### src/rtl/sqrt_arbiter.sv
// Round-robin arbiter sharing a single sqrt unit among N_REQ requesters.
// Sequences the unit's start/busy handshake and returns each result as a one-cycle strobe.
module sqrt_arbiter #(
  parameter int N_REQ         = 4,
  parameter int X_W           = 8,
  parameter int Y_W           = 4,
  parameter int START_TIMEOUT = 4
) (
  input  logic                                       clk_i,
  input  logic                                       rst_i,
  input  logic [N_REQ-1:0]                           req_valid_i,
  input  logic [N_REQ*X_W-1:0]                       req_x_i,
  output logic [N_REQ-1:0]                           req_ready_o,
  output logic [N_REQ-1:0]                           rsp_valid_o,
  output logic [Y_W-1:0]                             rsp_y_o,
  output logic                                       rsp_err_o,
  output logic [((N_REQ > 1) ? $clog2(N_REQ) : 1)-1:0] grant_id_o,
  output logic                                       busy_o,
  output logic                                       sqrt_start_o,
  output logic [X_W-1:0]                             sqrt_x_o,
  input  logic                                       sqrt_busy_i,
  input  logic [Y_W-1:0]                             sqrt_y_i
);

  localparam int ID_W = (N_REQ > 1) ? $clog2(N_REQ) : 1;
  localparam int TO_W = (START_TIMEOUT > 1) ? $clog2(START_TIMEOUT + 1) : 1;

  typedef enum logic [2:0] {
    S_IDLE,
    S_START,
    S_WAIT_BUSY,
    S_RUN,
    S_DONE
  } state_t;

  state_t          state_q, state_d;
  logic [ID_W-1:0] ptr_q, ptr_d;
  logic [ID_W-1:0] id_q, id_d;
  logic [TO_W-1:0] cnt_q, cnt_d;
  logic            err_q, err_d;
  logic [X_W-1:0]  x_q, x_d;
  logic [Y_W-1:0]  y_q, y_d;

  logic            win_found;
  logic [ID_W-1:0] win_id;
  logic [ID_W-1:0] scan_id;

  // Priority starts just after the most recently served requester.
  always_comb begin
    win_found = 1'b0;
    win_id    = '0;
    scan_id   = '0;
    for (int i = 1; i <= N_REQ; i++) begin
      scan_id = ID_W'((int'(ptr_q) + i) % N_REQ);
      if (!win_found && req_valid_i[scan_id]) begin
        win_found = 1'b1;
        win_id    = scan_id;
      end
    end
  end

  always_ff @(posedge clk_i) begin
    if (!rst_i) begin
      state_q <= S_IDLE;
      ptr_q   <= ID_W'(N_REQ - 1);
      id_q    <= '0;
      cnt_q   <= '0;
      err_q   <= 1'b0;
    end else begin
      state_q <= state_d;
      ptr_q   <= ptr_d;
      id_q    <= id_d;
      cnt_q   <= cnt_d;
      err_q   <= err_d;
    end
  end

  always_ff @(posedge clk_i) begin
    x_q <= x_d;
    y_q <= y_d;
  end

  always_comb begin
    state_d      = state_q;
    ptr_d        = ptr_q;
    id_d         = id_q;
    cnt_d        = cnt_q;
    err_d        = err_q;
    x_d          = x_q;
    y_d          = y_q;
    req_ready_o  = '0;
    rsp_valid_o  = '0;
    rsp_y_o      = '0;
    rsp_err_o    = 1'b0;
    sqrt_start_o = 1'b0;
    case (state_q)
      S_IDLE: begin
        if (win_found) begin
          req_ready_o = N_REQ'(1) << win_id;
          id_d        = win_id;
          x_d         = req_x_i[int'(win_id)*X_W +: X_W];
          err_d       = 1'b0;
          state_d     = S_START;
        end
      end
      S_START: begin
        sqrt_start_o = 1'b1;
        cnt_d        = '0;
        state_d      = S_WAIT_BUSY;
      end
      S_WAIT_BUSY: begin
        sqrt_start_o = 1'b1;
        if (sqrt_busy_i) begin
          state_d = S_RUN;
        end else if (cnt_q == TO_W'(START_TIMEOUT - 1)) begin
          err_d   = 1'b1;
          state_d = S_DONE;
        end else begin
          cnt_d = cnt_q + 1'b1;
        end
      end
      S_RUN: begin
        if (!sqrt_busy_i) begin
          y_d     = sqrt_y_i;
          state_d = S_DONE;
        end
      end
      S_DONE: begin
        rsp_valid_o = N_REQ'(1) << id_q;
        // A timed-out request never produced a result, so report zero.
        rsp_y_o     = err_q ? '0 : y_q;
        rsp_err_o   = err_q;
        ptr_d       = id_q;
        state_d     = S_IDLE;
      end
      default: state_d = S_IDLE;
    endcase
  end

  assign busy_o     = (state_q != S_IDLE);
  assign grant_id_o = busy_o ? id_q : '0;
  assign sqrt_x_o   = busy_o ? x_q : '0;

endmodule

### config.mk
export PLATFORM = ihp-sg13g2
export DESIGN_NAME = sqrt_arbiter
export DESIGN_NICKNAME = d
export VERILOG_FILES = /design/src/rtl/sqrt_arbiter.sv
export SDC_FILE = /design/constraint.sdc
export NUM_CORES = 1
export LEC_CHECK = 0
export BUFFER_PORTS_ARGS = -buffer_cell sg13g2_buf_4
export CORE_UTILIZATION = 53
export DETAILED_ROUTE_END_ITERATION = 8
export GPL_ROUTABILITY_DRIVEN = 0
export PLACE_DENSITY = 0.94
export SKIP_CTS_REPAIR_TIMING = 1
export SYNTH_ARGS = -nofsm -noshare
export SYNTH_HDL_FRONTEND = slang
export SYNTH_SLANG_ARGS = --single-unit
### constraint.sdc
create_clock -name clk_i -period 1.9 [get_ports clk_i]
set_clock_uncertainty 0.15 [all_clocks]
set_input_delay 0.095 -clock clk_i [delete_from_list [all_inputs] [get_ports clk_i]]
set_output_delay 0.095 -clock clk_i [all_outputs]
set_load 0.01 [all_outputs]
==> results.tsv, run 1 <==
stage	metric	value	unit
route	DR vias	1583	
global_route	Metal4 usage	0	%
timing	Setup violations, final	0	
clock_tree	Worst-path clk slew	0.04	ns
global_route	Metal2 Track Usage GR	21.7	%
floorplanning	die area	11200	um2
global_route	grt Metal3 use	11.9	%
global_route	GRT busiest layer	Metal2	
global_route	vias in the first global route	1588	
synth	xor/xnor cell area share of the yosys netlist	0	%
route	DRT Metal2 WL	3950	um
timing	fin. max-slew vios	0	
route	first-pass iteration count of the detailed router	4	
clock_tree	CTS tree	done	
clock_tree	Clk Latency, worst-skew pair	0.19	ns
worst_setup_path	startpoint types	flop	
floorplanning	Initial Utilization	55.6	%
synth	main combinational cell family by area after synthesis	simple AND/OR/NAND/NOR gates	
route	Metal3 routed WL	2660	um
run	max_cap viols	0	
route	Routed Antenna Nets	0	
min_path	Hold Path Class	input pin to flop	
worst_setup_path	CP Data Required Time	1.83	ns
clock_tree	CTS root buffer	buf_4	
global_route	gr usage total	8.07	%
synth	sequential-to-total area share from yosys stat	42.5	%
floorplanning	Ports	68	
synth	Cell variety after synth	27	
worst_setup_path	crit path kind	flop to flop	
route	DR WL Metal4	205	um
power	Leak Pwr	0.0814	uW
route	WL/cell	23.2	um
synth	Post-Synthesis Cells	180	
final_layout	Non-Filler Instances	294	
clock_tree	clock sinks	23	
timing	Slew headroom	86.2	%
route	final wirelength	6810	um
place	post-place setup slack	0.515	ns
global_route	initial antenna violation count	0	
final_layout	fillers	173	
synth	flops & latches, synth	23	
run_status	run status	finished with violations	
global_route	first-pass GRT wire length	9930	um
final_layout	Reg area	1130	um2
floorplanning	core box area	4770	um2
final_layout	share of cells above drive strength 1	25.9	%
place	dpl cells	274	
final_layout	most frequent cells in the layout	buf_4 (72), and2_1 (27), dfrbpq_1 (23), tiehi (23), nor2_1 (22)	
synth	simple-gate share of the synthesized area	32.6	%
timing	hold slack	-0.0172	ns
final_layout	commonest non-fill, non-tap cell in the layout	buf_4	
timing	RSZ-0062 raised after global routing	false	
floorplanning	FP Rows	18	
timing	Peak Freq	0.572	GHz
final_layout	Inserted Diodes	0	
floorplanning	Die X	106	um
place	number of buffers added on ports	67	
timing	final hold vios	2	
timing	setup TNS	0	ns
synth	Warnings, synthesis	1	
clock_tree	CTS buffer count	5	
synth	post-synthesis compound-gate area fraction	16.7	%
synth	mux contribution to synthesized area	2.74	%
run_status	violated checks	negative hold slack	
timing	max-fanout violation count	0	
global_route	Remaining Overflow, GRT	0	
timing	Tcrit/Tclk final	92.0	%
worst_setup_path	critical path fanouts, max	8	
final_layout	area grow syn2layout	54.0	%
final_layout	Final Net Count	338	
worst_setup_path	Crit. End Element	flop	
global_route	largest net degree at the start of global routing	9	
clock_tree	H-Tree Depth	2	
synth	Mean Syn Cell Area	14.7	um2
timing	Final Critical Period	1.75	ns
clock_tree	Max Buffers Root-to-Sink	2	
final_layout	footprint of the multi-input gates	1380	um2
place	DP Wirelength	5320	um
route	drt initial violations	104	
floorplanning	DIE HEIGHT	106	um
synth	mapped cell area	2650	um2
worst_setup_path	WP data arrival	1.67	ns
floorplanning	Tapcells	0	
route	DRC	0	
route	vias per std cell	5.38	
power	VDD IR max	3.55	mV
power	Pwr Density	351	nW/um2
timing	worst setup margin	0.152	ns
timing	worst-margin pin slew	0.345	ns
[flip-flops by register name, indices dropped and copies added, names as in the netlist]
register / cells
x_q: 8
ptr_q: 2
state_q: 3
id_q: 2
y_q: 4
cnt_q: 3
err_q: 1
[Yosys cell counts]
cell | number | area share, %
mux2_1 | 4 | 2.7
nor3_2 | 1 | 0.62
inv_1 | 4 | 0.82
and2_1 | 27 | 9.2
o21ai_1 | 5 | 1.7
buf_8 | 2 | 1.8
a221oi_1 | 8 | 4.4
nor2b_1 | 16 | 5.5
nand2b_1 | 6 | 2.1
buf_2 | 6 | 2.1
nor2b_2 | 1 | 0.48
nor2_2 | 1 | 0.41
dfrbpq_1 | 23 | 42
and3_1 | 1 | 0.48
nand3b_1 | 2 | 0.96
or2_1 | 2 | 0.68
a21oi_1 | 9 | 3.1
a21o_1 | 2 | 0.96
inv_2 | 1 | 0.27
nand2_1 | 7 | 1.9
buf_1 | 1 | 0.27
nand3_1 | 3 | 1.0
nor3_1 | 8 | 2.7
or4_1 | 1 | 0.55
a22oi_1 | 16 | 6.5
tiehi | 1 | 0.27
nor2_1 | 22 | 6.0
[per-layer routing]
layer   share of wire, %  up-vias
Metal4               3.0        0
Metal1                 -      852
Metal2                58      689
Metal3                39       42
Metal5                 0        -
[per-stage QoR]
stage	total power [uW]	utilization, %	instance area [um2]
detailed placement	1210	79.2	3780
global route	1500	85.7	4080
global placement	1200	79.2	3780
floorplan	1030	-	2810
CTS	1410	80.9	3860
finish	1430	85.7	4080
[final cells by class]
class,instances,share of cell area [%]
Clock buffer,5,1.78
Multi-Input combinational cell,142,33.8
Timing Repair Buffer,95,31.9
Inverter,5,0.711
Tie cell,23,4.09
Sequential cell,23,27.6
Clock inverter,1,0.133
[kinds of logic after synthesis]
group / count (synthesis)
buffers and inverters: 14
other: 1
AOI/OAI and AO/OA: 40
and+or+nand+nor: 98
muxes: 4
DFF: 23
[final timing paths]
path	from	cells after the start	slack (ns)	end
worst max register to register	ptr_q[0]	7	0.15	x_q[0]
worst min-delay path	req_x_i[30]	3	-0.02	x_q[6]
worst min register to register	cnt_q[2]	2	0.14	cnt_q[2]
worst max-delay path	ptr_q[0]	7	0.15	x_q[0]
[power breakdown]
part	switching [uW]	internal (uW)	total, uW
Sequential	41.0	787	828
Clock	99.2	98.5	198
Combinational	167	241	408
Total	308	1130	1430
[critical path, cell delays in order (launching register included)]
cell and delay (ns):
dfrbpq_1 0.20, nand2b_1 0.10, a21o_1 0.13, nand3_1 0.29, buf_1 0.17, a22oi_1 0.11, a221oi_1 0.09, dlygate4sd3_1 0.40
Power figures use the tool's default switching activity.
==> inputs of run 2 (changes only) <==
- CELL_PAD_IN_SITES_DETAIL_PLACEMENT: unset -> 0
- CELL_PAD_IN_SITES_GLOBAL_PLACEMENT: unset -> 2
- CORE_ASPECT_RATIO: unset -> 0.7
- CORE_UTILIZATION: 53 -> 32
- PLACE_DENSITY: 0.94 -> 0.95
==> results.tsv, run 2 (synthesized netlist as in run 1, its figures left out) <==
stage	metric	value	unit	change
run_status	run status	finished with violations		
run_status	violated checks	negative hold slack		
run	max_cap viols	0		unchanged
min_path	hold path cells	3		unchanged
worst_setup_path	Slowest Stage Delay on Critical Path	0.21	ns	-0.19 ns
timing	Peak Freq	0.635	GHz	+11%
timing	Tcrit/Tclk final	82.8	%	-9.2 points
final_layout	commonest non-fill, non-tap cell in the layout	buf_4		
global_route	Remaining Overflow, GRT	0		unchanged
worst_setup_path	CP Data Required Time	1.65	ns	-0.18 ns
min_path	hold_sp	req_x_i[24]		
place	dpl cells	271		-1.1%
worst_setup_path	R2R depth	6		-1
timing	Setup violations, final	0		unchanged
worst_setup_path	crit path kind	flop to output pin		
route	first-pass iteration count of the detailed router	4		unchanged
global_route	Metal4 usage	0	%	unchanged
worst_setup_path	WP data arrival	1.33	ns	-0.34 ns
timing	RSZ-0062 raised after global routing	false		
worst_setup_path	Reg-to-Reg End	x_q[4]		
clock_tree	Max Buffers Root-to-Sink	2		unchanged
timing	final hold vios	4		+2
clock_tree	Clk Latency, worst-skew pair	0.19	ns	about the same
clock_tree	CTS root buffer	buf_4		
worst_setup_path	CP cell instances	nand2b_1 -> o21ai_1 -> a21oi_1 -> and2_1 -> buf_1 -> and2_1 -> buf_4		
worst_setup_path	R2R setup slack	0.48	ns	+0.33 ns
timing	worst-margin pin slew	0.406	ns	+0.0604 ns
worst_setup_path	reg2reg start	ptr_q[0]		
route	DRC	0		unchanged
worst_setup_path	Crit. End Element	output pin		
final_layout	Final Net Count	333		-1.5%
clock_tree	clock sinks	23		unchanged
timing	Final Critical Period	1.57	ns	-0.174 ns
clock_tree	H-Tree Depth	2		unchanged
power	VDD IR max	4.80	mV	+35%
power	total power	1420	uW	-1.2%
global_route	gr usage total	5.76	%	-2.3 points
clock_tree	Worst-path clk slew	0.05	ns	about the same
min_path	Worst Hold End	x_q[0]		
timing	fin. max-slew vios	0		unchanged
final_layout	most frequent cells in the layout	buf_4 (72), and2_1 (27), dfrbpq_1 (23), tiehi (23), nor2_1 (22)		
final_layout	area grow syn2layout	52.0	%	
floorplanning	Initial Utilization	34.0	%	-22 points
route	DRT Metal2 WL	3960	um	+0.30%
timing	hold slack	-0.0101	ns	+0.00706 ns
route	final wirelength	6790	um	-0.32%
power	Leak Pwr	0.264	uW	+220%
worst_setup_path	startpoint types	flop		
global_route	initial antenna violation count	0		unchanged
floorplanning	FP Rows	19		+1
floorplanning	Die X	144	um	+36%
global_route	largest net degree at the start of global routing	9		unchanged
timing	setup TNS	0	ns	unchanged
final_layout	Non-Filler Instances	289		-1.7%
final_layout	fillers	459		+170%
floorplanning	core box area	7790	um2	+63%
timing	Slew headroom	83.8	%	-2.4 points
final_layout	share of cells above drive strength 1	26.6	%	+0.79 points
route	vias per std cell	5.27		-2.1%
route	WL/cell	23.5	um	+1.4%
final_layout	Reg with most FFs	x_q		
worst_setup_path	critical path fanouts, max	5		-3
place	number of buffers added on ports	67		unchanged
route	Routed Antenna Nets	0		unchanged
floorplanning	DIE HEIGHT	111	um	+5.1%
floorplanning	die area	16000	um2	+43%
worst_setup_path	family with the most delay on the worst path	simple AND/OR/NAND/NOR gates		
place	DP Wirelength	5620	um	+5.7%
route	Metal3 routed WL	2750	um	+3.6%
worst_setup_path	cell mode on critical path	and2_1		
global_route	vias in the first global route	1581		-0.44%
floorplanning	Ports	68		unchanged
route	drt initial violations	99		-4.8%
worst_setup_path	Slowest cell on crit path	and2_1		
final_layout	max reg flops	8		unchanged
global_route	first-pass GRT wire length	10200	um	+3.1%
route	DR vias	1523		-3.8%
final_layout	Inserted Diodes	0		unchanged
timing	max-fanout violation count	0		unchanged
worst_setup_path	crit path buf inv count	2		unchanged
clock_tree	CTS tree	done		
global_route	grt Metal3 use	9.08	%	-2.8 points
global_route	Metal2 Track Usage GR	14.5	%	-7.2 points
power	Pwr Density	352	nW/um2	+0.14%
route	DR WL Metal4	76	um	-63%
floorplanning	Tapcells	0		unchanged
clock_tree	CTS buffer count	5		unchanged
min_path	Hold Path Class	input pin to flop		
global_route	GRT busiest layer	Metal2		
final_layout	Largest regs	x_q: 8 flops, y_q: 4 flops		
==> run 2: cell count changes in the layout (fill, tap and decap cells not counted), sizes merged <==
cell	previous run	this run
buf	86	83
dlygate4sd3	14	12
==> run 2: area by class of cell <==
class | count | area [um2] | area share (%)
Timing Repair Buffer | 90 | 1250 | 31.0
Sequential cell | 23 | 1130 | 27.9
Multi-Input combinational cell | 142 | 1380 | 34.2
Clock inverter | 1 | 5.44 | 0.135
Clock buffer | 5 | 72.6 | 1.80
Tie cell | 23 | 167 | 4.14
Inverter | 5 | 29.0 | 0.720
==> run 2: report_power, final <==
group          internal, uW  switching (uW)  total, uW
Combinational           225             160        386
Clock                  98.7             108        206
Sequential              786            39.2        826
==> run 2: worst max path at each step <==
stage | startpoint | to | cells past startpoint
finish | ptr_q[0] | req_ready_o[3] | 7
global route | ptr_q[0] | req_ready_o[0] | 6
CTS | state_q[1] | req_ready_o[0] | 6
detailed placement | req_valid_i[3] | x_q[6] | 6
global placement | req_valid_i[3] | x_q[6] | 6
floorplan | state_q[2] | req_ready_o[0] | 5
==> run 2: tightest hold or removal path, stage by stage <==
cell and delay (ns):
buf_4 0.06, a22oi_1 0.07, a221oi_1 0.07
==> run 2: routing by layer <==
layer | vias up | part of all wire (%)
Metal2 | 663 | 58
Metal5 | - | 0
Metal3 | 22 | 41
Metal4 | 0 | 1.1
Metal1 | 838 | -
==> run 2: stage by stage <==
| stage | cell area, um2 | setup WS, ns | utilization [%] | hold WS [ns] |
|---|---|---|---|---|
| 5_1_grt | 4030 | 0.167 | 51.7 | 0.00391 |
| 3_5_place_dp | 3760 | 0.422 | 48.2 | 0.111 |
| 3_3_place_gp | 3760 | 0.412 | 48.2 | 0.108 |
| 4_1_cts | 3840 | 0.320 | 49.2 | -0.0918 |
| 6_report | 4030 | 0.326 | 51.7 | -0.0101 |
| 2_1_floorplan | 2810 | 0.787 | - | 0.0257 |
==> inputs of run 3 (changes only) <==
- CORE_UTILIZATION: 32 -> 29
- PLACE_DENSITY: 0.95 -> 0.88
- clock period: 1.9 -> 1.58 ns (I/O delays scaled with it)
==> results.tsv, run 3 (synthesized netlist as in run 1, its figures left out) <==
stage	metric	value	unit	change
run	max_cap viols	0		unchanged
timing	RSZ-0062 raised after global routing	false		
route	Routed Antenna Nets	0		unchanged
timing	Peak Freq	0.697	GHz	
timing	Slew headroom	85.4	%	+1.6 points
power	VDD IR max	7.30	mV	+52%
timing	final hold vios	1		-3
floorplanning	Initial Utilization	30.8	%	-3.2 points
final_layout	commonest non-fill, non-tap cell in the layout	buf_4		
timing	setup TNS	0	ns	unchanged
global_route	Remaining Overflow, GRT	0		unchanged
floorplanning	die area	17200	um2	+7.4%
final_layout	Reg with most FFs	x_q		
worst_setup_path	WP data arrival	1.21	ns	-0.12 ns
timing	Final Critical Period	1.43	ns	
place	DP Wirelength	5820	um	+3.7%
final_layout	Largest regs	x_q: 8 flops, y_q: 4 flops		
worst_setup_path	CP Data Required Time	1.35	ns	-0.30 ns
timing	fin. max-slew vios	0		unchanged
clock_tree	Clk Latency, worst-skew pair	0.19	ns	about the same
timing	hold slack	-0.0119	ns	-0.00180 ns
worst_setup_path	critical path fanouts, max	6		+1
clock_tree	Max Buffers Root-to-Sink	2		unchanged
route	DRC	0		unchanged
floorplanning	Die X	149	um	+3.8%
worst_setup_path	Crit. End Element	output pin		
power	Pwr Density	412	nW/um2	+17%
floorplanning	Tapcells	0		unchanged
floorplanning	core box area	8600	um2	+10%
power	Leak Pwr	0.302	uW	+14%
global_route	gr usage total	5.43	%	-0.33 points
clock_tree	Worst-path clk slew	0.05	ns	about the same
route	WL/cell	23.7	um	+1.0%
worst_setup_path	CP cell instances	nor3_2 -> inv_2 -> nor2_2 -> nor2b_2 -> nor2b_1 -> buf_4		
final_layout	area grow syn2layout	58.2	%	
floorplanning	FP Rows	20		+1
clock_tree	CTS buffer count	5		unchanged
global_route	largest net degree at the start of global routing	9		unchanged
final_layout	max reg flops	8		unchanged
clock_tree	H-Tree Depth	2		unchanged
worst_setup_path	Slowest cell on crit path	dfrbpq_1		
worst_setup_path	family with the most delay on the worst path	simple AND/OR/NAND/NOR gates		
final_layout	Inserted Diodes	0		unchanged
worst_setup_path	Slowest Stage Delay on Critical Path	0.23	ns	+0.02 ns
floorplanning	DIE HEIGHT	115	um	+3.5%
timing	max-fanout violation count	0		unchanged
final_layout	most frequent cells in the layout	buf_4 (74), and2_1 (27), dfrbpq_1 (23), tiehi (23), nor2_1 (22)		
route	first-pass iteration count of the detailed router	4		unchanged
worst_setup_path	crit path buf inv count	2		unchanged
place	post-placement cell area	3790	um2	+0.92%
worst_setup_path	crit path kind	flop to output pin		
global_route	initial antenna violation count	0		unchanged
run_status	violated checks	negative hold slack		
place	number of buffers added on ports	67		unchanged
route	vias per std cell	5.23		-0.77%
global_route	vias in the first global route	1655		+4.7%
route	DR vias	1574		+3.3%
final_layout	share of cells above drive strength 1	26.2	%	-0.40 points
global_route	first-pass GRT wire length	10400	um	+1.4%
floorplanning	Ports	68		unchanged
final_layout	fillers	533		+16%
clock_tree	CTS tree	done		
run_status	run status	finished with violations		
clock_tree	clock sinks	23		unchanged
min_path	Hold Path Class	input pin to flop		
clock_tree	CTS root buffer	buf_4		
timing	worst-margin pin slew	0.365	ns	-0.0404 ns
worst_setup_path	startpoint types	flop		
final_layout	Final Net Count	345		+3.6%
route	final wirelength	7140	um	+5.2%
timing	Setup violations, final	0		unchanged
timing	Tcrit/Tclk final	90.8	%	
final_layout	post-route design area	4200	um2	+4.1%
route	drt initial violations	75		-24%
-- run 3: cell count changes in the layout (fill, tap and decap cells not counted), sizes merged --
cell,previous run,this run
buf,83,88
dlygate4sd3,12,19
-- run 3: area by class of cell --
class	count	area, um2	area share (%)
Inverter	5	29.0	0.692
Tie cell	23	167	3.98
Sequential cell	23	1130	26.8
Clock buffer	5	72.6	1.73
Clock inverter	1	5.44	0.130
Multi-Input combinational cell	142	1380	32.9
Timing Repair Buffer	102	1420	33.7
-- run 3: power breakdown --
part	internal (uW)	total [uW]	switching (uW)
Sequential	946	993	47.5
Clock	119	250	131
Combinational	286	487	201
-- run 3: layer usage --
layer   global-route usage, %  wire length [um]  up-vias
Metal5                      0                 0        -
Metal4                      0                52        0
Metal3                   9.07              2930       16
Metal2                   13.2              4160      696
Metal1                      -                 -      862
-- run 3: stage by stage --
step / hold slack, ns / utilization, % / total power [uW] / cells / setup WS, ns
global placement: 0.0944 / 44.1 / 1460 / 274 / 0.280
floorplan: 0.00969 / - / 1240 / 202 / 0.483
global route: 0.00173 / 48.8 / 1820 / 301 / 0.0484
CTS: -0.107 / 45.0 / 1710 / 280 / 0.0881
finish: -0.0119 / 48.8 / 1730 / 301 / 0.146
detailed placement: 0.0950 / 44.1 / 1460 / 274 / 0.232
-- run 3: worst paths after layout --
kind                     from              to  cells past startpoint  slack, ns
setup / recovery   state_q[1]  req_ready_o[0]                      6       0.15
hold / removal    req_x_i[31]          x_q[7]                      3      -0.01
setup reg to reg   state_q[1]          x_q[5]                      6       0.27
hold reg to reg      cnt_q[2]        cnt_q[2]                      2       0.13
-- run 3: worst min-delay path: stages --
cell and delay, ns:
buf_4 0.06, a22oi_1 0.08, a221oi_1 0.08
